Note: the PDK is modified. The flow below ran on ASAP7 with modified .lib files, in which the cells' delays, pin capacitances and power were randomly rescaled. The results are therefore not those of the original ASAP7. The other PDK files (.lef, .gds, wire RC) are unchanged.

<file path="src/rtl/piso_shift_tx_if.sv">
// piso_shift_tx_if: load/ready handshake plus serial link signals for piso_shift_tx.
// master = word source driving PI/load; slave = the transmitter.
interface piso_shift_tx_if #(
    parameter int unsigned WIDTH = 8
);
    logic [WIDTH-1:0] PI;
    logic             load;
    logic             ready;
    logic             SO;
    logic             latch;

    modport master (
        output PI,
        output load,
        input  ready,
        input  SO,
        input  latch
    );

    modport slave (
        input  PI,
        input  load,
        output ready,
        output SO,
        output latch
    );
endinterface

</file>
<file path="src/rtl/piso_shift_tx.sv">
// piso_shift_tx: parallel-in/serial-out transmitter for the SI_PO_ShiftReg link.
// Sends a WIDTH-bit word MSB-first on SO, one bit per clk, then pulses latch once.
// Optional macro PISO_B2B_EN: ready stays high in the latch cycle so a new word
// can start with no idle gap (word period WIDTH+1 instead of WIDTH+2).
module piso_shift_tx #(
    parameter int unsigned WIDTH = 8
) (
    input  logic                clk,
    input  logic                rst,
    piso_shift_tx_if.slave      bus
);

    localparam int unsigned CNT_W = $clog2(WIDTH);
    localparam logic [CNT_W-1:0] LAST_BIT = CNT_W'(WIDTH - 1);

`ifdef PISO_B2B_EN
    localparam logic READY_IN_LATCH = 1'b1;
`else
    localparam logic READY_IN_LATCH = 1'b0;
`endif

    typedef enum logic [1:0] {
        ST_IDLE  = 2'd0,
        ST_SHIFT = 2'd1,
        ST_LATCH = 2'd2
    } state_t;

    state_t           state_q, state_d;
    logic [WIDTH-1:0] sreg_q,  sreg_d;
    logic [CNT_W-1:0] cnt_q,   cnt_d;
    logic             so_q,    so_d;
    logic             latch_q, latch_d;
    logic             ready_q, ready_d;

    // State, datapath and registered outputs; reset aborts any word in flight.
    always_ff @(posedge clk) begin
        if (rst) begin
            state_q <= ST_IDLE;
            sreg_q  <= '0;
            cnt_q   <= '0;
            so_q    <= 1'b0;
            latch_q <= 1'b0;
            ready_q <= 1'b1;
        end else begin
            state_q <= state_d;
            sreg_q  <= sreg_d;
            cnt_q   <= cnt_d;
            so_q    <= so_d;
            latch_q <= latch_d;
            ready_q <= ready_d;
        end
    end

    // Next state and next output values; outputs are a function of the next state
    // so that each registered output is valid for the whole cycle after the edge.
    always_comb begin
        state_d = state_q;
        sreg_d  = sreg_q;
        cnt_d   = cnt_q;
        so_d    = 1'b0;
        latch_d = 1'b0;
        ready_d = 1'b0;

        case (state_q)
            ST_IDLE: begin
                // ready is always high here, so load alone is an accept
                if (bus.load) begin
                    state_d = ST_SHIFT;
                    sreg_d  = bus.PI;
                    cnt_d   = '0;
                end
            end
            ST_SHIFT: begin
                sreg_d = {sreg_q[WIDTH-2:0], 1'b0};
                if (cnt_q == LAST_BIT) begin
                    state_d = ST_LATCH;
                    cnt_d   = '0;
                end else begin
                    cnt_d = cnt_q + CNT_W'(1);
                end
            end
            ST_LATCH: begin
`ifdef PISO_B2B_EN
                if (bus.load) begin
                    state_d = ST_SHIFT;
                    sreg_d  = bus.PI;
                    cnt_d   = '0;
                end else begin
                    state_d = ST_IDLE;
                end
`else
                state_d = ST_IDLE;
`endif
            end
            default: begin
                state_d = ST_IDLE;
                sreg_d  = '0;
                cnt_d   = '0;
            end
        endcase

        case (state_d)
            ST_IDLE:  ready_d = 1'b1;
            ST_SHIFT: so_d    = sreg_d[WIDTH-1];
            ST_LATCH: begin
                latch_d = 1'b1;
                ready_d = READY_IN_LATCH;
            end
            default:  ready_d = 1'b0;
        endcase
    end

    assign bus.SO    = so_q;
    assign bus.latch = latch_q;
    assign bus.ready = ready_q;

endmodule

</file>
<file path="src/flat_wrapper.sv">
// flat-port wrapper written by rule: the top's interface ports become plain ports
module piso_shift_tx_flat 
#(
    parameter int unsigned WIDTH = 8
)
  (clk, rst, bus_PI, bus_load, bus_ready, bus_SO, bus_latch);
  piso_shift_tx_if #(.WIDTH(WIDTH)) bus_i ();
  input  logic clk;
  input  logic rst;
  input wire logic [$bits(bus_i.PI)-1:0] bus_PI;
  input wire logic [$bits(bus_i.load)-1:0] bus_load;
  output wire logic [$bits(bus_i.ready)-1:0] bus_ready;
  output wire logic [$bits(bus_i.SO)-1:0] bus_SO;
  output wire logic [$bits(bus_i.latch)-1:0] bus_latch;
  assign bus_i.PI = bus_PI;
  assign bus_i.load = bus_load;
  assign bus_ready = bus_i.ready;
  assign bus_SO = bus_i.SO;
  assign bus_latch = bus_i.latch;
  piso_shift_tx #(.WIDTH(WIDTH)) u_core (.clk(clk), .rst(rst), .bus(bus_i));
endmodule
</file>
<file path="config.mk">
export PLATFORM = asap7
export DESIGN_NAME = piso_shift_tx_flat
export DESIGN_NICKNAME = d
export VERILOG_FILES = /design/src/rtl/piso_shift_tx_if.sv /design/src/rtl/piso_shift_tx.sv /design/src/flat_wrapper.sv
export SDC_FILE = /design/constraint.sdc
export NUM_CORES = 1
export LEC_CHECK = 0
export ABC_CLOCK_PERIOD_IN_PS = 145
export BUFFER_PORTS_ARGS = -buffer_cell BUFx4_ASAP7_75t_R
export CAP_MARGIN = 40
export CORE_UTILIZATION = 45
export CORNER = TC
export CTS_BUF_LIST = BUFx8_ASAP7_75t_R
export CTS_CLUSTER_SIZE = 8
export DETAILED_ROUTE_END_ITERATION = 10
export GPL_TIMING_DRIVEN = 0
export PLACE_DENSITY_LB_ADDON = 0.08
export SYNTH_ARGS = -nofsm -noshare
export SYNTH_HDL_FRONTEND = slang
export SYNTH_SLANG_ARGS = --single-unit
export TC_NLDM_LIB_FILES = /design/modified/asap7sc7p5t_AO_RVT_TT_nldm_211120.lib /design/modified/asap7sc7p5t_INVBUF_RVT_TT_nldm_220122.lib /design/modified/asap7sc7p5t_OA_RVT_TT_nldm_211120.lib /design/modified/asap7sc7p5t_SIMPLE_RVT_TT_nldm_211120.lib /design/modified/asap7sc7p5t_SEQ_RVT_TT_nldm_220123.lib
</file>
<file path="constraint.sdc">
# times in ps, capacitances in fF
create_clock -name clk -period 145 [get_ports clk]
set_input_delay 0 -clock clk [delete_from_list [all_inputs] [get_ports clk]]
set_output_delay 0 -clock clk [all_outputs]
set_load 10 [all_outputs]
</file>
<file path="asap7_excerpts/config.mk">
# Excerpt of asap7/config.mk
# The design's config.mk overrides what is set with ?=.
export DONT_USE_CELLS          = *x1p*_ASAP7* *xp*_ASAP7*
export DONT_USE_CELLS          += SDF* ICG*
export PLACE_DENSITY ?= 0.60
export MIN_ROUTING_LAYER       ?= M2
export MIN_CLK_ROUTING_LAYER   ?= M4
export MAX_ROUTING_LAYER       ?= M7
</file>
<file path="asap7_excerpts/tech.lef">
# Excerpt of asap7/lef/asap7_tech_1x_201209.lef
LAYER M2
  TYPE ROUTING ;
  DIRECTION HORIZONTAL ;
  WIDTH 0.018 ;
  PITCH 0.045 0.036 ;
END M2
LAYER M3
  TYPE ROUTING ;
  DIRECTION VERTICAL ;
  PITCH 0.036 ;
  WIDTH 0.018 ;
END M3
LAYER M4
  TYPE ROUTING ;
  DIRECTION HORIZONTAL ;
  PITCH 0.048 ;
  WIDTH 0.024 ;
END M4
LAYER M5
  TYPE ROUTING ;
  DIRECTION VERTICAL ;
  PITCH 0.048 ;
  WIDTH 0.024 ;
END M5
LAYER M6
  TYPE ROUTING ;
  DIRECTION HORIZONTAL ;
  PITCH 0.064 ;
  WIDTH 0.032 ;
END M6
LAYER M7
  TYPE ROUTING ;
  DIRECTION VERTICAL ;
  PITCH 0.064 ;
  WIDTH 0.032 ;
  TYPE ROUTING ;
  DIRECTION VERTICAL ;
END M7
# Excerpt of asap7/lef/asap7sc7p5t_28_R_1x_220121a.lef
SITE asap7sc7p5t
  CLASS CORE ;
  SIZE 0.054 BY 0.270 ;
END asap7sc7p5t
</file>
<file path="asap7_excerpts/setRC.tcl">
# Excerpt of asap7/setRC.tcl
# kohm/um and fF/um, for estimates until the routed wires are extracted.
set_layer_rc -layer M2 -resistance 4.62311E-02 -capacitance 1.84542E-01
set_layer_rc -layer M3 -resistance 3.63251E-02 -capacitance 1.53955E-01
set_layer_rc -layer M4 -resistance 2.03083E-02 -capacitance 1.89434E-01
set_layer_rc -layer M5 -resistance 1.93005E-02 -capacitance 1.71593E-01
set_layer_rc -layer M6 -resistance 1.18619E-02 -capacitance 1.76146E-01
set_layer_rc -layer M7 -resistance 1.25311E-02 -capacitance 1.47030E-01
set_wire_rc -signal -resistance 3.23151E-02 -capacitance 1.73323E-01
set_wire_rc -clock -resistance 5.13971E-02 -capacitance 1.44549E-01
</file>
<file path="asap7_excerpts/modified/cells.lib">
/* modified .lib: these are not the original PDK's values */
/* An excerpt, not the whole library; the values are the modified ones that the flow read. Cells:
   for some kinds of gate, the type with the most total area after synthesis of the first run. Some
   cells of the worst setup path after layout of the first run are included. Some of that path's
   arcs have their delay table, with only the index points near the path's slews and loads. Further
   tables are examples, with their first few index points only. All files have the units and
   conditions of the first. Other cells, attributes and tables are omitted. */
/* /design/modified/asap7sc7p5t_AO_RVT_TT_nldm_211120.lib (modified) */
library (asap7sc7p5t_AO_RVT_TT_nldm_211120) {
  delay_model : table_lookup;
  capacitive_load_unit (1,ff);
  leakage_power_unit : "1pW";
  time_unit : "1ps";
  voltage_unit : "1V";
  nom_voltage : 0.7;
  lu_table_template (delay_template_7x7_x1) {
    variable_1 : input_net_transition;
    variable_2 : total_output_net_capacitance;
  }
  cell (AO221x1_ASAP7_75t_R) {
    area : 0.1458;
    leakage_power () {
      value : 293.657;
    }
    pin (Y) {
      direction : output;
      function : "(A1 * A2) + (B1 * B2) + (C)";
      max_capacitance : 46.08;
      timing () {
        related_pin : "A1";
        timing_sense : positive_unate;
        timing_type : combinational;
        cell_rise (delay_template_7x7_x1) {
          index_1 ("5, 10");
          index_2 ("0.72, 1.44, 2.88");
          values ( \
            "16.5193, 18.9743, 23.1836", \
            "17.4488, 19.9017, 24.1107" \
          );
        }
      }
    }
    pin (A1) {
      direction : input;
      capacitance : 0.353932;
    }
    pin (A2) {
      direction : input;
      capacitance : 0.328205;
    }
    pin (B1) {
      direction : input;
      capacitance : 0.388377;
    }
    pin (B2) {
      direction : input;
      capacitance : 0.363715;
    }
    pin (C) {
      direction : input;
      capacitance : 0.361243;
    }
  }
}
/* /design/modified/asap7sc7p5t_INVBUF_RVT_TT_nldm_220122.lib (modified) */
library (asap7sc7p5t_INVBUF_RVT_TT_nldm_211120) {
  lu_table_template (delay_template_7x7_x1) {
    variable_1 : input_net_transition;
    variable_2 : total_output_net_capacitance;
  }
  power_lut_template (power_template_7x7_x1) {
    variable_1 : input_transition_time;
    variable_2 : total_output_net_capacitance;
  }
  cell (BUFx3_ASAP7_75t_R) {
    area : 0.08748;
    leakage_power () {
      value : 345.835;
    }
    pin (Y) {
      direction : output;
      function : "A";
      max_capacitance : 92.16;
      internal_power () {
        related_pin : "A";
        rise_power (power_template_7x7_x1) {
          index_1 ("5, 10, 20");
          index_2 ("1.44, 2.88");
          values ( \
            "0.262525, 0.27351", \
            "0.25818, 0.268157", \
            "0.250696, 0.257847" \
          );
        }
      }
    }
    pin (A) {
      direction : input;
      capacitance : 0.516264;
    }
  }
  cell (BUFx6f_ASAP7_75t_R) {
    area : 0.1458;
    pin (Y) {
      direction : output;
      function : "A";
      max_capacitance : 184.32;
      timing () {
        related_pin : "A";
        timing_sense : positive_unate;
        timing_type : combinational;
        cell_rise (delay_template_7x7_x1) {
          index_1 ("20, 40");
          index_2 ("2.88, 5.76");
          values ( \
            "16.1749, 18.1484", \
            "20.2624, 22.2964" \
          );
        }
      }
    }
    pin (A) {
      direction : input;
      capacitance : 0.986353;
    }
  }
  cell (INVx1_ASAP7_75t_R) {
    area : 0.04374;
    leakage_power () {
      value : 133.524;
    }
    pin (Y) {
      direction : output;
      function : "!A";
      max_capacitance : 46.08;
    }
    pin (A) {
      direction : input;
      capacitance : 0.669522;
    }
  }
  cell (INVx4_ASAP7_75t_R) {
    area : 0.08748;
    pin (Y) {
      direction : output;
      function : "!A";
      max_capacitance : 184.32;
      timing () {
        related_pin : "A";
        timing_sense : negative_unate;
        timing_type : combinational;
        cell_fall (delay_template_7x7_x1) {
          index_1 ("5, 10");
          index_2 ("2.88, 5.76, 11.52");
          values ( \
            "5.3697, 7.59987, 11.9855", \
            "6.87614, 9.23236, 13.6185" \
          );
        }
      }
    }
    pin (A) {
      direction : input;
      capacitance : 2.52337;
    }
  }
}
/* /design/modified/asap7sc7p5t_OA_RVT_TT_nldm_211120.lib (modified) */
library (asap7sc7p5t_OA_RVT_TT_nldm_211120) {
  lu_table_template (delay_template_7x7_x1) {
    variable_1 : input_net_transition;
    variable_2 : total_output_net_capacitance;
  }
  power_lut_template (power_template_7x7_x1) {
    variable_1 : input_transition_time;
    variable_2 : total_output_net_capacitance;
  }
  cell (OA211x2_ASAP7_75t_R) {
    area : 0.11664;
    leakage_power () {
      value : 207.564;
    }
    pin (Y) {
      direction : output;
      function : "(A1 * B * C) + (A2 * B * C)";
      max_capacitance : 92.16;
      timing () {
        related_pin : "A1";
        timing_sense : positive_unate;
        timing_type : combinational;
        cell_rise (delay_template_7x7_x1) {
          index_1 ("5, 10");
          index_2 ("1.44, 2.88, 5.76");
          values ( \
            "13.0246, 15.0974, 18.5582", \
            "13.7222, 15.7976, 19.2542" \
          );
        }
      }
      internal_power () {
        related_pin : "C";
        when : "(!A1 * A2 * B)";
        rise_power (power_template_7x7_x1) {
          index_1 ("5, 10, 20");
          index_2 ("1.44, 2.88");
          values ( \
            "0.235362, 0.243093", \
            "0.232897, 0.240802", \
            "0.231141, 0.23844" \
          );
        }
      }
    }
    pin (A1) {
      direction : input;
      capacitance : 0.385593;
    }
    pin (A2) {
      direction : input;
      capacitance : 0.408357;
    }
    pin (B) {
      direction : input;
      capacitance : 0.311111;
    }
    pin (C) {
      direction : input;
      capacitance : 0.319519;
    }
  }
}
/* /design/modified/asap7sc7p5t_SIMPLE_RVT_TT_nldm_211120.lib (modified) */
library (asap7sc7p5t_SIMPLE_RVT_TT_nldm_211120) {
  lu_table_template (delay_template_7x7_x1) {
    variable_1 : input_net_transition;
    variable_2 : total_output_net_capacitance;
  }
  cell (AND2x4_ASAP7_75t_R) {
    area : 0.1458;
    pin (Y) {
      direction : output;
      function : "(A * B)";
      max_capacitance : 184.32;
      timing () {
        related_pin : "B";
        timing_sense : positive_unate;
        timing_type : combinational;
        cell_fall (delay_template_7x7_x1) {
          index_1 ("5, 10, 20, 40");
          index_2 ("2.88, 5.76");
          values ( \
            "13.7371, 16.0112", \
            "14.9648, 17.2639", \
            "17.689, 19.9831", \
            "22.433, 24.7747" \
          );
        }
      }
    }
    pin (A) {
      direction : input;
      capacitance : 1.09442;
    }
    pin (B) {
      direction : input;
      capacitance : 1.05547;
    }
  }
  cell (AND4x1_ASAP7_75t_R) {
    area : 0.10206;
    leakage_power () {
      value : 126.215;
    }
    pin (Y) {
      direction : output;
      function : "(A * B * C * D)";
      max_capacitance : 46.08;
    }
    pin (A) {
      direction : input;
      capacitance : 0.636243;
    }
    pin (B) {
      direction : input;
      capacitance : 0.591197;
    }
    pin (C) {
      direction : input;
      capacitance : 0.587755;
    }
    pin (D) {
      direction : input;
      capacitance : 0.607524;
    }
  }
  cell (NAND2x1_ASAP7_75t_R) {
    area : 0.08748;
    leakage_power () {
      value : 135.941;
    }
    pin (Y) {
      direction : output;
      function : "(!A) + (!B)";
      max_capacitance : 46.08;
      timing () {
        related_pin : "A";
        timing_sense : negative_unate;
        timing_type : combinational;
        cell_rise (delay_template_7x7_x1) {
          index_1 ("5, 10, 20");
          index_2 ("0.72, 1.44, 2.88");
          values ( \
            "5.60363, 7.2043, 10.3263", \
            "6.52995, 8.18316, 11.2947", \
            "8.50538, 10.1274, 13.2776" \
          );
        }
      }
    }
    pin (A) {
      direction : input;
      capacitance : 0.762441;
    }
    pin (B) {
      direction : input;
      capacitance : 0.762555;
    }
  }
  cell (NOR2x1_ASAP7_75t_R) {
    area : 0.08748;
    leakage_power () {
      value : 146.892;
    }
    pin (Y) {
      direction : output;
      function : "(!A * !B)";
      max_capacitance : 46.08;
      timing () {
        related_pin : "A";
        timing_sense : negative_unate;
        timing_type : combinational;
        cell_rise (delay_template_7x7_x1) {
          index_1 ("5, 10, 20");
          index_2 ("0.72, 1.44");
          values ( \
            "7.02708, 9.15136", \
            "8.16553, 10.3066", \
            "9.97305, 12.3555" \
          );
        }
      }
    }
    pin (A) {
      direction : input;
      capacitance : 0.941278;
    }
    pin (B) {
      direction : input;
      capacitance : 0.956149;
    }
  }
  cell (OR3x1_ASAP7_75t_R) {
    area : 0.08748;
    leakage_power () {
      value : 183.743;
    }
    pin (Y) {
      direction : output;
      function : "(A) + (B) + (C)";
      max_capacitance : 46.08;
    }
    pin (A) {
      direction : input;
      capacitance : 0.532358;
    }
    pin (B) {
      direction : input;
      capacitance : 0.497756;
    }
    pin (C) {
      direction : input;
      capacitance : 0.498013;
    }
  }
  cell (OR5x1_ASAP7_75t_R) {
    area : 0.11664;
    pin (Y) {
      direction : output;
      function : "(A) + (B) + (C) + (D) + (E)";
      max_capacitance : 46.08;
      timing () {
        related_pin : "C";
        timing_sense : positive_unate;
        timing_type : combinational;
        cell_fall (delay_template_7x7_x1) {
          index_1 ("5, 10");
          index_2 ("1.44, 2.88");
          values ( \
            "36.6328, 42.2146", \
            "37.4639, 43.0619" \
          );
        }
      }
    }
    pin (A) {
      direction : input;
      capacitance : 0.464995;
    }
    pin (B) {
      direction : input;
      capacitance : 0.4227;
    }
    pin (C) {
      direction : input;
      capacitance : 0.421205;
    }
    pin (D) {
      direction : input;
      capacitance : 0.421772;
    }
    pin (E) {
      direction : input;
      capacitance : 0.45535;
    }
  }
}
/* /design/modified/asap7sc7p5t_SEQ_RVT_TT_nldm_220123.lib (modified) */
library (asap7sc7p5t_SEQ_RVT_TT_nldm_220123) {
  lu_table_template (delay_template_7x7) {
    variable_1 : input_net_transition;
    variable_2 : total_output_net_capacitance;
  }
  power_lut_template (passive_power_template_7x1) {
    variable_1 : input_transition_time;
  }
  cell (DFFHQNx1_ASAP7_75t_R) {
    area : 0.2916;
    leakage_power () {
      value : 450.285;
    }
    pin (QN) {
      direction : output;
      function : "IQN";
      max_capacitance : 46.08;
      timing () {
        related_pin : "CLK";
        timing_sense : non_unate;
        timing_type : rising_edge;
        cell_rise (delay_template_7x7) {
          index_1 ("10, 20");
          index_2 ("1.44, 2.88");
          values ( \
            "46.536, 53.4422", \
            "49.372, 56.2773" \
          );
        }
      }
    }
    pin (CLK) {
      direction : input;
      capacitance : 0.526957;
      internal_power () {
        when : "(!D * !QN)";
        fall_power (passive_power_template_7x1) {
          index_1 ("5, 10");
          values ( \
            "1.02143, 1.01532" \
          );
        }
      }
    }
    pin (D) {
      direction : input;
      capacitance : 0.620292;
    }
    ff (IQN,IQNN) {
      clocked_on : "CLK";
      next_state : "!D";
    }
  }
}
</file>
Results with the modified .lib:
Word-level counts from Yosys, hierarchy flattened
Cells that the tools add are included.
{ "word_totals": {"elab_cells": 30, "in_bits": 11, "register_bits": 16, "output_inout_bits": 3} }
{ "classes": {"reduce_logical": 4, "add_sub_neg": 1, "n_eq_ne": 6, "bitwise": 2, "n_mux": 10} }
{ "ops": {"columns": ["operator", "n"], "rows": [
  ["case mux 8 bit (3 select lines)", 1],
  ["case mux 3 bit (3 select lines)", 1],
  ["two-way mux 8 bit", 1],
  ["two-way mux 3 bit", 2],
  ["== test 2 x 1 -> 1 bit, second input constant", 2],
  ["== test 2 bit, second input constant", 2],
  ["zero test 2 bit", 2],
  ["two-way mux 2 bit", 2],
  ["case mux 2 bit (2 select lines)", 1],
  ["adder 3 x 1 -> 3 bit, second input constant", 1],
  ["== test 3 bit, second input constant", 1],
  ["two-way mux 1 bit", 2],
  ["!= test 2 bit, second input constant", 1],
  ["NOT 1 bit", 2],
  ["AND reduction 2 bit", 1],
  ["OR reduction 2 bit", 1]
]} }

Logic depth before layout (Yosys ltp)
Gate-level depths: netlist of the first run.
{ "depth": {"depth_word": 6, "depth_mapped": 5, "ltp_nobuf": 4} }

Worst setup path before layout of the first run
No wires, ideal clock.
{ "synth_timing": {"kind": "register to register", "from": "register u_core.state_q[1]", "to": "register u_core.so_q (netlist: u_core.bus.SO)", "setup_ps": 4.0, "path_slack_ps": -10.5, "t_required_ps": 141.0, "stages_incl_launch_ff": 5, "path_buffers": 0, "arrival_ps": 151.4, "synth_period_minus_slack_ps": 155.5, "path_cell_list": "DFFHQNx1 INVx4 OR5x1 AND2x4 AND2x4"} }
{ "synth_between": {"elab_chain_len": 5, "word_cells_on_any_way": 10, "cone_classes": "3 x eq/ne; 4 x mux; 1 x bitwise; 2 x reduce/logical"} }
{ "synth_lines": {"columns": ["item", "line_no", "rtl"], "rows": [
  ["start: declaration", "piso_shift_tx.sv:28", "state_t state_q, state_d;"],
  ["start signal: assignment", "piso_shift_tx.sv:45", "state_q <= state_d;"],
  ["== test 2 x 1 -> 1 bit, or another cell as far along", "piso_shift_tx.sv:64", "case (state_q)"],
  ["case mux 2 bit (2 select lines)", "piso_shift_tx.sv:64", null],
  ["== test 2 x 1 -> 1 bit", "piso_shift_tx.sv:102", "case (state_d)"],
  ["NOT 1 bit (no source line)", null, null],
  ["OR reduction 2 bit (no source line)", null, null],
  ["end signal: assignment", "piso_shift_tx.sv:41", "so_q <= 1'b0;"],
  ["end signal: assignment", "piso_shift_tx.sv:48", "so_q <= so_d;"],
  ["end: declaration", "piso_shift_tx.sv:31", "logic so_q, so_d;"]
]} }
Parallel ways exist; a longest one is shown, timed or not.
A chain may end at the register's enable or synchronous reset.

Worst setup path in the final report of the first run
Same ends and word-level chain as after synthesis.

The excerpt's cells in the synthesized netlist of the first run
{ "synth_cells_by_type": {"columns": ["cell", "n", "area_um2"], "rows": [
  ["DFFHQNx1", 15, 4.374],
  ["OA211x2", 7, 0.816],
  ["BUFx3", 7, 0.612],
  ["AO221x1", 4, 0.583],
  ["INVx1", 12, 0.525],
  ["NAND2x1", 6, 0.525],
  ["NOR2x1", 6, 0.525],
  ["AND4x1", 3, 0.306],
  ["AND2x4", 2, 0.292],
  ["OR3x1", 2, 0.175],
  ["OR5x1", 1, 0.117],
  ["INVx4", 1, 0.087],
  ["types not in the excerpt (10)", 16, 1.604],
  ["all cells", 82, 10.541]
]} }

Slew, load and delay along the final worst setup path of the first run
Extracted parasitics: loads include the wires, and delays are computed at the effective capacitance, not at the whole load.
{ "layout_launch": {"kind": "register to register", "launch_clk_at_ps": 35.1} }
{ "layout_arcs": {"columns": ["cell", "arc", "edge_in_out", "wire_delay_in_ps", "input_transition_ps", "load_fF", "arc_delay_ps", "out_arrival_ps"], "rows": [
  ["DFFHQNx1", "CLK->QN", "rise->rise", 0.0, 11.2, 2.53, 52.0, 87.1],
  ["BUFx6f", "A->Y", "rise->rise", 0.2, 30.0, 3.24, 18.4, 105.7],
  ["INVx4", "A->Y", "rise->fall", 0.3, 8.1, 1.77, 5.3, 111.2],
  ["OR5x1", "C->Y", "fall->fall", 0.3, 5.0, 2.17, 39.4, 150.9],
  ["AND2x4", "B->Y", "fall->fall", 0.1, 21.1, 1.84, 17.1, 168.1],
  ["AND2x4", "B->Y", "fall->fall", 0.1, 6.0, 0.81, 12.3, 180.5]
]} }
{ "layout_path_end": {"arrival_ps": 180.6, "t_required_ps": 178.4, "path_slack_ps": -2.2} }

Results with the modified .lib:
==> flow_summary_export.csv, run 1 <==
group,metric,value,unit
worst_setup_path,r2r_slack,-2,ps
route,routed_wl,182,um
logic_synthesis,syn_area,10.5,um2
route,initialDrtViolationCount,26,
place,dp_slack,-5.93,ps
grt,gr-total-overflow,0,
worst_setup_path,critPathMaxStageDelay,52,ps
route,drt_pass1_iterations,2,
worst_setup_path,crit_required,178,ps
worst_setup_path,crit_type,"reg -> reg",
timing,layout_setup_ws,-2.23,ps
worst_setup_path,crit_top_cell,"AND2x4",
worst_setup_path,cp_top_family,"simple AND/OR/NAND/NOR gates",
timing,setup_viol,1,
logic_synthesis,synthesis.nets,93,
timing,min_period_over_period,1.02,
floorplanning,fp.coreArea,22.1,um2
timing,setup_tns,-2.23,ps
worst_setup_path,cp-start-kind,"register",
route,drc,0,
cells_and_area,fin_util,0.637,
cells_and_area,antenna_cells,0,
outcome,status,"finished with violations",
floorplanning,die_h,6.84,um
clock_network,cts_tree,"done",
place,gp_congestion,0.469,
floorplanning,die_width,6.84,um
timing,slew_headroom,0.848,
run,maxCapViolations,0,
logic_synthesis,synth-seq-cells,15,
cells_and_area,drive_above_1_share,0.443,
clock_network,clock_sinks,15,
worst_setup_path,cp_max_fo,3,
clock_network,root_buffer,"BUFx8",
logic_synthesis,synth_warnings,1,
timing,skew,1.07,ps
clock_network,clkLatencyLatePin,35,ps
logic_synthesis,synth_largest_area_cell,"DFFHQNx1",
logic_synthesis,ys_types,22,
pwr,power,0.413,mW
floorplanning,initial_utilization,0.478,
logic_synthesis,synth_cells,82,
worst_setup_path,path_cells,"BUFx6f > INVx4 > OR5x1 > AND2x4 > AND2x4",
clock_network,htreeDepth,1,
pwr,powerDensity,29400,nW/um2
pwr,vdd_drop_max,11700,uV
worst_hold_path,hp-class,"in -> reg",
route,wl_per_cell,1.30,um
clock_network,clkTransAtPathRegs,11,ps
timing,finalCriticalPeriod,147,ps
route,vias_per_cell,5.54,
cells_and_area,area_delta_synth_final,33.3,%
cells_and_area,nNetsFinal,118,
outcome,violations,"negative setup slack",
worst_setup_path,worst_setup_path_end_kind,"register",
timing,rsz0062_at_grt,"true",
floorplanning,std_cell_rows,17,
logic_synthesis,seq_area_frac_synth,0.415,
route,ant_nets,0,
clock_network,clockBufferDepth,2,
grt,grt_max_degree,11,
pwr,p_leak,22.0,nW
logic_synthesis,avgSynthCellArea,0.129,um2
worst_setup_path,crit_path_top_delay_cell,"DFFHQNx1",
place,numPortBuffers,12,
route,dr_total_vias,776,
worst_setup_path,arrival,181,ps
grt,grt_pass1_wl,310,um
floorplanning,ios,14,
timing,final_hold_viol_count,0,
grt,track_usage,0.0565,
timing,slew_violations,0,
logic_synthesis,synth_top_area_frac,0.415,
worst_setup_path,cp_num_buf_inv,2,
place,hpwl,132,um
timing,fmax,6790,MHz
cells_and_area,fillCellCount,118,
grt,grt_pass1_vias,759,
timing,tightest_slew,48.7,ps
clock_network,cts_buffers,3,
logic_synthesis,ys_top_cells_by_area,"DFFHQNx1 (41%), OA211x2 (7.7%), BUFx3 (5.8%)",
floorplanning,die_area,46.8,um2
==> what timing repair did <==
item / 4_1_cts / 5_1_grt
resized for setup: 0 / 2
endpoints found under the setup margin: 7 / 6
pin swaps: 0 / 1
setup buffers: 1 / 2
hold buffers: 5 / 0
endpoints found under the hold margin: 7 / 0
==> synth_stat cells <==
| cell type | count |
|---|---|
| AND2x2 | 2 |
| AND2x4 | 2 |
| AND3x1 | 2 |
| AND4x1 | 3 |
| AO21x1 | 3 |
| AO221x1 | 4 |
| AOI211x1 | 1 |
| AOI21x1 | 2 |
| BUFx2 | 1 |
| BUFx3 | 7 |
| DFFHQNx1 | 15 |
| INVx1 | 12 |
| INVx4 | 1 |
| NAND2x1 | 6 |
| NOR2x1 | 6 |
| OA211x2 | 7 |
| OA21x2 | 2 |
| OAI21x1 | 1 |
| OR2x2 | 1 |
| OR3x1 | 2 |
| OR4x1 | 1 |
| OR5x1 | 1 |
==> worst paths after layout <==
check,cells after the start,startpoint,endpoint
max,5,u_core.state_q[1]$_SDFF_PP0_,u_core.bus.SO$_SDFF_PP0_
min,3,bus_PI[0],u_core.sreg_q[0]$_SDFFE_PP0P_
max reg2reg,5,u_core.state_q[1]$_SDFF_PP0_,u_core.bus.SO$_SDFF_PP0_
min reg2reg,1,u_core.sreg_q[4]$_SDFFE_PP0P_,u_core.sreg_q[4]$_SDFFE_PP0P_
==> registers in the layout, summed over array words and instances (netlist names) <==
| register | count |
|---|---|
| u_core.bus.ready | 1 |
| u_core.cnt_q | 3 |
| u_core.state_q | 2 |
| u_core.bus.SO | 1 |
| u_core.sreg_q | 8 |
==> final cells by class <==
| cell class | count | area, um2 | area share |
|---|---|---|---|
| Buffer | 8 | 0.714 | 0.0508 |
| Inverter | 13 | 0.627 | 0.0446 |
| Timing Repair Buffer | 20 | 1.91 | 0.136 |
| Clock inverter | 1 | 0.0437 | 0.00311 |
| Clock buffer | 3 | 0.525 | 0.0373 |
| Multi-Input combinational cell | 46 | 4.87 | 0.346 |
| Tap cell | 34 | 0.991 | 0.0705 |
| Sequential cell | 15 | 4.37 | 0.311 |
==> layer usage <==
layer  track usage  vias up  wire (um)  part of all wire
M7               0        -          0                 0
M6               0        0          0                 0
M5          0.0273        0         10             0.055
M4          0.0229       15         11             0.060
M3           0.110       33         90              0.49
M2           0.116      405         69              0.38
M1               -      323          -                 -
==> power by group <==
part / internal (mW) / switching, mW / total (mW)
clock: 0.0689 / 0.0426 / 0.112
sequential: 0.237 / 0.00412 / 0.241
combinational: 0.0372 / 0.0238 / 0.0610
==> layout by cell type (no fill, tap or decap) <==
cell type / synthesis / routed
AO221x1: 4 / 4
AO21x1: 3 / 3
BUFx3: 7 / 8
OA211x2: 7 / 7
OR3x1: 2 / 2
OR4x1: 1 / 1
BUFx8: 0 / 3
BUFx6f: 0 / 1
OR5x1: 1 / 1
BUFx4: 0 / 12
DFFHQNx1: 15 / 15
BUFx4f: 0 / 1
OR2x2: 1 / 1
AND4x1: 3 / 3
AND3x1: 2 / 2
NOR2x1: 6 / 6
INVx4: 1 / 1
AND2x4: 2 / 2
AOI21x1: 2 / 2
AND2x2: 2 / 2
NAND2x1: 6 / 6
BUFx2: 1 / 6
OA21x2: 2 / 2
AOI211x1: 1 / 1
INVx1: 12 / 12
INVx2: 0 / 1
OAI21x1: 1 / 1
==> cells by family after synthesis <==
family	count (synthesis)	synth area share
flip-flops	15	0.415
buffers and inverters	21	0.123
AO/OA/AOI/OAI	20	0.227
AND/OR/NAND/NOR	26	0.235
==> worst min-delay path: stages <==
cell,delay [ps]
BUFx4,18
OR2x2,17
AND4x1,12
==> metrics by stage <==
stage | hold WS, ps | instances | cell area (um2)
2_1_floorplan | 9.14 | 82 | 10.5
3_3_place_gp | 10.8 | 128 | 12.8
3_5_place_dp | 11.0 | 128 | 12.8
4_1_cts | 0.295 | 138 | 13.8
5_1_grt | 0.396 | 140 | 14.1
6_report | 0.563 | 140 | 14.1
(Power assumes the default switching activity.)
==> run 2: changes to the inputs <==
--- a/config.mk
+++ b/config.mk
@@ -15,6 +15,7 @@
 export DETAILED_ROUTE_END_ITERATION = 10
 export GPL_TIMING_DRIVEN = 0
 export PLACE_DENSITY_LB_ADDON = 0.08
+export RECOVER_POWER = 25
 export SYNTH_ARGS = -nofsm -noshare
 export SYNTH_HDL_FRONTEND = slang
 export SYNTH_SLANG_ARGS = --single-unit
Results with the modified .lib:
==> run 2 against run 1 <==
Effect of this change:
- the run still ends with negative setup slack unresolved
- critical path depth unchanged
- sequential power hardly changed
- first-iteration DRC count unchanged
- global-route usage unchanged
- non-clock buffer count is the same
- utilization down 0.13 points
- die area unchanged
- count of clock-buffer cells in the layout unchanged
- via count stayed put
- hold slack is the same
- highest routed layer unchanged
- largest cell class unchanged
- clock skew stayed put
==> flow_summary_export.csv, run 2 (synthesis results as in run 1) <==
group,metric,value,unit
outcome,status,"finished with violations",
outcome,violations,"negative setup slack",
worst_setup_path,critPathMaxStageDelay,52,ps
floorplanning,initial_utilization,0.478,
worst_setup_path,r2r-end,"u_core.bus.SO$_SDFF_PP0_",
cells_and_area,top_register,"u_core.sreg_q",
worst_setup_path,arrival,181,ps
grt,grt_pass1_wl,310,um
floorplanning,ios,14,
floorplanning,die_area,46.8,um2
place,numPortBuffers,12,
worst_setup_path,crit_required,178,ps
clock_network,htreeDepth,1,
timing,setup_viol,1,
place,gp_congestion,0.469,
clock_network,clock_sinks,15,
route,route.layer.m2.wl,69,um
worst_setup_path,r2r_slack,-2,ps
clock_network,root_buffer,"BUFx8",
timing,min_period_over_period,1.02,
cells_and_area,fin_area,14.0,um2
cells_and_area,area_delta_synth_final,33.1,%
worst_setup_path,crit_type,"reg -> reg",
timing,tightest_slew,48.7,ps
grt,gr-total-overflow,0,
route,m4_length,11,um
clock_network,cts_tree,"done",
grt,grt_pass1_vias,759,
timing,timing.hold.ws,0.563,ps
worst_setup_path,worst_setup_path_end_kind,"register",
timing,slew_violations,0,
floorplanning,fp.coreArea,22.1,um2
worst_setup_path,rr_startpoint,"u_core.state_q[1]$_SDFF_PP0_",
worst_hold_path,hp-class,"in -> reg",
route,vias_per_cell,5.54,
timing,slew_headroom,0.848,
pwr,p_leak,21.9,nW
clock_network,clockBufferDepth,2,
clock_network,cts_buffers,3,
cells_and_area,largest_reg_flops,8,
worst_setup_path,reg2reg_depth,5,
clock_network,clkLatencyLatePin,35,ps
worst_setup_path,crit_top_cell,"AND2x4",
cells_and_area,antenna_cells,0,
timing,rsz0062_at_grt,"true",
route,dr_total_vias,776,
cells_and_area,fin_util,0.636,
worst_setup_path,critPathCapture,"u_core.bus.SO$_SDFF_PP0_",
floorplanning,die_h,6.84,um
worst_setup_path,cp_max_fo,3,
timing,finalCriticalPeriod,147,ps
place,dpl_cell_area,12.8,um2
cells_and_area,top_regs,"u_core.sreg_q: 8 flops, u_core.cnt_q: 3 flops, u_core.state_q: 2 flops",
clock_network,clkTransAtPathRegs,11,ps
run,maxCapViolations,0,
cells_and_area,final_common_cell,"DFFHQNx1",
timing,fmax,6790,MHz
route,drc,0,
cells_and_area,drive_above_1_share,0.443,
place,hpwl,132,um
timing,skew,1.07,ps
floorplanning,die_width,6.84,um
worst_setup_path,crit_path_top_delay_cell,"DFFHQNx1",
grt,track_usage,0.0565,
worst_setup_path,path_cells,"BUFx6f > INVx4 > OR5x1 > AND2x4 > AND2x4",
route,routed_wl,182,um
route,drt_pass1_iterations,2,
floorplanning,std_cell_rows,17,
route,m3RoutedLength,90,um
route,initialDrtViolationCount,26,
cells_and_area,final_cell_mix,"DFFHQNx1 (15), INVx1 (12), BUFx4 (11), BUFx3 (8)",
worst_setup_path,crit_start,"u_core.state_q[1]$_SDFF_PP0_",
timing,final_hold_viol_count,0,
cells_and_area,nNetsFinal,118,
pwr,vdd_drop_max,11700,uV
route,ant_nets,0,
route,wl_per_cell,1.30,um
pwr,powerDensity,29400,nW/um2
timing,layout_setup_ws,-2.23,ps
grt,grt_max_degree,11,
worst_setup_path,cp-start-kind,"register",
run 2: changes by cell type in the layout (fill, tap and decap cells not counted):
| cell | change |
|---|---|
| BUFx4 | -1 |
| BUFx2 | +1 |
run 2: worst max-delay path, delay by kind of cell, from the launching register on:
kind,cells,cell delay (ps)
buffers and inverters,2,24
flip-flops,1,52
AND/OR/NAND/NOR,3,69
run 2: metrics by stage:
stage | std cells | power [mW] | setup slack, ps | setup TNS (ps)
6_report | 140 | 0.413 | -2.23 | -2.23
5_1_grt | 140 | 0.422 | -5.50 | -5.50
4_1_cts | 138 | 0.413 | -0.702 | -0.702
3_5_place_dp | 128 | 0.303 | -5.93 | -30.4
3_3_place_gp | 128 | 0.302 | -6.60 | -30.5
2_1_floorplan | 82 | 0.291 | -8.76 | -9.56
run 2: what timing repair did:
item,4_1_cts,5_1_grt
pin swaps,0,1
hold buffers,5,0
resized for setup,0,2
endpoints found under the hold margin,7,0
setup buffers,1,2
setup endpoints to repair,7,6
run 2: where the power goes:
part	total [mW]	switching [mW]	internal, mW
Sequential	0.241	0.00412	0.237
Clock	0.112	0.0426	0.0689
Combinational	0.0606	0.0238	0.0368
run 2: how the worst min path moves through the flow:
stage	from	to	slack, ps	cells past startpoint
6_report	bus_PI[0]	u_core.sreg_q[0]$_SDFFE_PP0P_	0.6	3
5_1_grt	bus_PI[0]	u_core.sreg_q[0]$_SDFFE_PP0P_	0.4	3
4_1_cts	bus_PI[0]	u_core.sreg_q[0]$_SDFFE_PP0P_	0.3	3
3_5_place_dp	rst	u_core.cnt_q[2]$_SDFFE_PP0P_	11	2
3_3_place_gp	rst	u_core.cnt_q[2]$_SDFFE_PP0P_	11	2
2_1_floorplan	bus_PI[4]	u_core.sreg_q[4]$_SDFFE_PP0P_	9	3
run 2: layout make-up:
cell class                 count  area [um2]
fill                         117        8.03
multi-input combinational     46        4.87
sequential                    15        4.37
timing repair buffer          20        1.88
tap                           34       0.991
buffer                         8       0.714
inverter                      13       0.627
clock buffer                   3       0.525
clock inverter                 1      0.0437
run 2: per-layer routing:
| metal | global-route usage | vias up | share of wire |
|---|---|---|---|
| M6 | 0 | 0 | 0 |
| M3 | 0.110 | 33 | 0.49 |
| M2 | 0.116 | 405 | 0.38 |
| M5 | 0.0273 | 0 | 0.055 |
| M7 | 0 | - | 0 |
| M4 | 0.0229 | 15 | 0.060 |
| M1 | - | 323 | - |
==> run 3: changes to the inputs <==
--- a/config.mk
+++ b/config.mk
@@ -8,6 +8,7 @@
 export ABC_CLOCK_PERIOD_IN_PS = 145
 export BUFFER_PORTS_ARGS = -buffer_cell BUFx4_ASAP7_75t_R
 export CAP_MARGIN = 40
+export CORE_ASPECT_RATIO = 1.25
 export CORE_UTILIZATION = 45
 export CORNER = TC
 export CTS_BUF_LIST = BUFx8_ASAP7_75t_R
Results with the modified .lib:
==> run 3 against run 2 <==
Effect of this change:
- wire length rose by 2.2%
- global-route usage fell by 0.40 points
- maximum frequency fell by 0.22%
- combinational power fell by 2%
- cell area fell by 0.62%
- first-iteration DRC count fell by 85%
- sequential power barely moved
- non-clock buffer count fell by 2
- the flow still finishes with violations (negative setup slack)
- clock skew rose by 0.50 ps
- clock power barely moved
- flip-flop and latch count did not move
- worst setup slack got worse by 0.32 ps
- critical path type unchanged
==> flow_summary_export.csv, run 3 (synthesis results as in run 1) <==
group,metric,value,unit
place,dpl_cell_area,12.9,um2
pwr,p_leak,21.4,nW
floorplanning,fp.coreArea,21.9,um2
timing,layout_setup_ws,-2.55,ps
cells_and_area,final_common_cell,"DFFHQNx1",
grt,grt_max_degree,11,
place,numPortBuffers,12,
route,initialDrtViolationCount,4,
outcome,violations,"negative setup slack",
worst_setup_path,arrival,181,ps
worst_setup_path,crit_required,179,ps
worst_setup_path,path_cells,"BUFx6f > INVx4 > OR5x1 > AND2x4 > AND2x4",
worst_setup_path,cp_max_fo,3,
timing,setup_viol,1,
cells_and_area,largest_reg_flops,8,
cells_and_area,antenna_cells,0,
clock_network,clock_sinks,15,
floorplanning,initial_utilization,0.482,
timing,slew_violations,0,
worst_hold_path,hp-class,"in -> reg",
worst_setup_path,crit_type,"reg -> reg",
timing,tightest_slew,46.2,ps
outcome,status,"finished with violations",
floorplanning,die_h,7.41,um
route,dr_total_vias,781,
floorplanning,std_cell_rows,19,
timing,timing.hold.ws,0.660,ps
cells_and_area,drive_above_1_share,0.433,
floorplanning,ios,14,
clock_network,cts_tree,"done",
worst_setup_path,cp_top_family,"simple AND/OR/NAND/NOR gates",
worst_setup_path,crit_path_top_delay_cell,"DFFHQNx1",
floorplanning,die_area,46.9,um2
cells_and_area,final_cell_mix,"DFFHQNx1 (15), INVx1 (12), BUFx4 (11)",
timing,min_period_over_period,1.02,
cells_and_area,top_register,"u_core.sreg_q",
grt,track_usage,0.0525,
route,drc,0,
run,maxCapViolations,0,
timing,setup_tns,-2.55,ps
grt,grt_pass1_wl,318,um
clock_network,htreeDepth,1,
route,wl_per_cell,1.31,um
clock_network,clockBufferDepth,2,
grt,gr-total-overflow,0,
place,gp_congestion,0.478,
cells_and_area,top_regs,"u_core.sreg_q: 8 flops, u_core.cnt_q: 3 flops, u_core.state_q: 2 flops",
cells_and_area,nNetsFinal,116,
grt,grt_pass1_vias,765,
timing,rsz0062_at_grt,"true",
clock_network,cts_buffers,3,
timing,fmax,6780,MHz
timing,finalCriticalPeriod,148,ps
clock_network,root_buffer,"BUFx8",
place,hpwl,132,um
cells_and_area,area_delta_synth_final,32.2,%
worst_setup_path,critPathMaxStageDelay,51,ps
route,routed_wl,186,um
worst_setup_path,cp-start-kind,"register",
pwr,vdd_drop_max,10700,uV
worst_setup_path,cp_num_buf_inv,2,
worst_setup_path,worst_setup_path_end_kind,"register",
timing,final_hold_viol_count,0,
floorplanning,die_width,6.33,um
route,ant_nets,0,
clock_network,clkTransAtPathRegs,12,ps
route,vias_per_cell,5.50,
route,drt_pass1_iterations,3,
pwr,powerDensity,29600,nW/um2
cells_and_area,fin_area,13.9,um2
place,dp_slack,-6.10,ps
worst_setup_path,crit_top_cell,"AND2x4",
clock_network,clkLatencyLatePin,36,ps
timing,skew,1.57,ps
timing,slew_headroom,0.856,
pwr,power,0.413,mW
run 3: cell types whose count changed in the layout (fill, tap and decap cells not counted), sizes merged:
| cell | change |
|---|---|
| BUF | -2 |
run 3: timing repair:
| item | CTS | global route |
|---|---|---|
| setup buffers | 1 | 0 |
| endpoints found under the setup margin | 7 | 5 |
| pin swaps | 0 | 1 |
| endpoints found under the hold margin | 7 | 0 |
| resized for setup | 0 | 1 |
| hold buffers | 5 | 0 |
run 3: where the power goes:
group          internal, mW  switching, mW  leakage [nW]
clock network        0.0690         0.0441          1.28
registers             0.236        0.00419          6.61
logic                0.0357         0.0235          13.5
total                 0.341         0.0718          21.4
run 3: final timing paths:
| kind | startpoint | endpoint | slack, ps | depth (start not counted) |
|---|---|---|---|---|
| max | u_core.state_q[1]$_SDFF_PP0_ | u_core.bus.SO$_SDFF_PP0_ | -3 | 5 |
| min | bus_PI[0] | u_core.sreg_q[0]$_SDFFE_PP0P_ | 0.7 | 3 |
| max reg2reg | u_core.state_q[1]$_SDFF_PP0_ | u_core.bus.SO$_SDFF_PP0_ | -3 | 5 |
| min reg2reg | u_core.sreg_q[4]$_SDFFE_PP0P_ | u_core.sreg_q[4]$_SDFFE_PP0P_ | 47 | 1 |
run 3: metal layers:
metal  global-route usage  routed length [um]
M2                  0.102                  72
M3                  0.106                  94
M4                 0.0220                   9
M5                 0.0264                   9
M6                      0                   0
M7                      0                   0
run 3: metrics by stage:
stage | std cells | utilization
after floorplan | 82 | -
after global placement | 132 | 0.588
after detailed placement | 132 | 0.588
after CTS | 142 | 0.638
after global routing | 142 | 0.637
final | 142 | 0.637
run 3: area by class of cell:
type	instances	area, um2
fill	122	7.95
multi-input combinational	46	4.87
sequential	15	4.37
timing repair buffer	18	1.71
tap	38	1.11
buffer	8	0.685
inverter	13	0.627
clock buffer	3	0.525
clock inverter	1	0.0437
run 3: worst register-to-register path, delay by kind of cell, from the launching register on:
kind	cells	stage delay (ps)
buf+inv	2	24
flops	1	51
simple gates	3	70
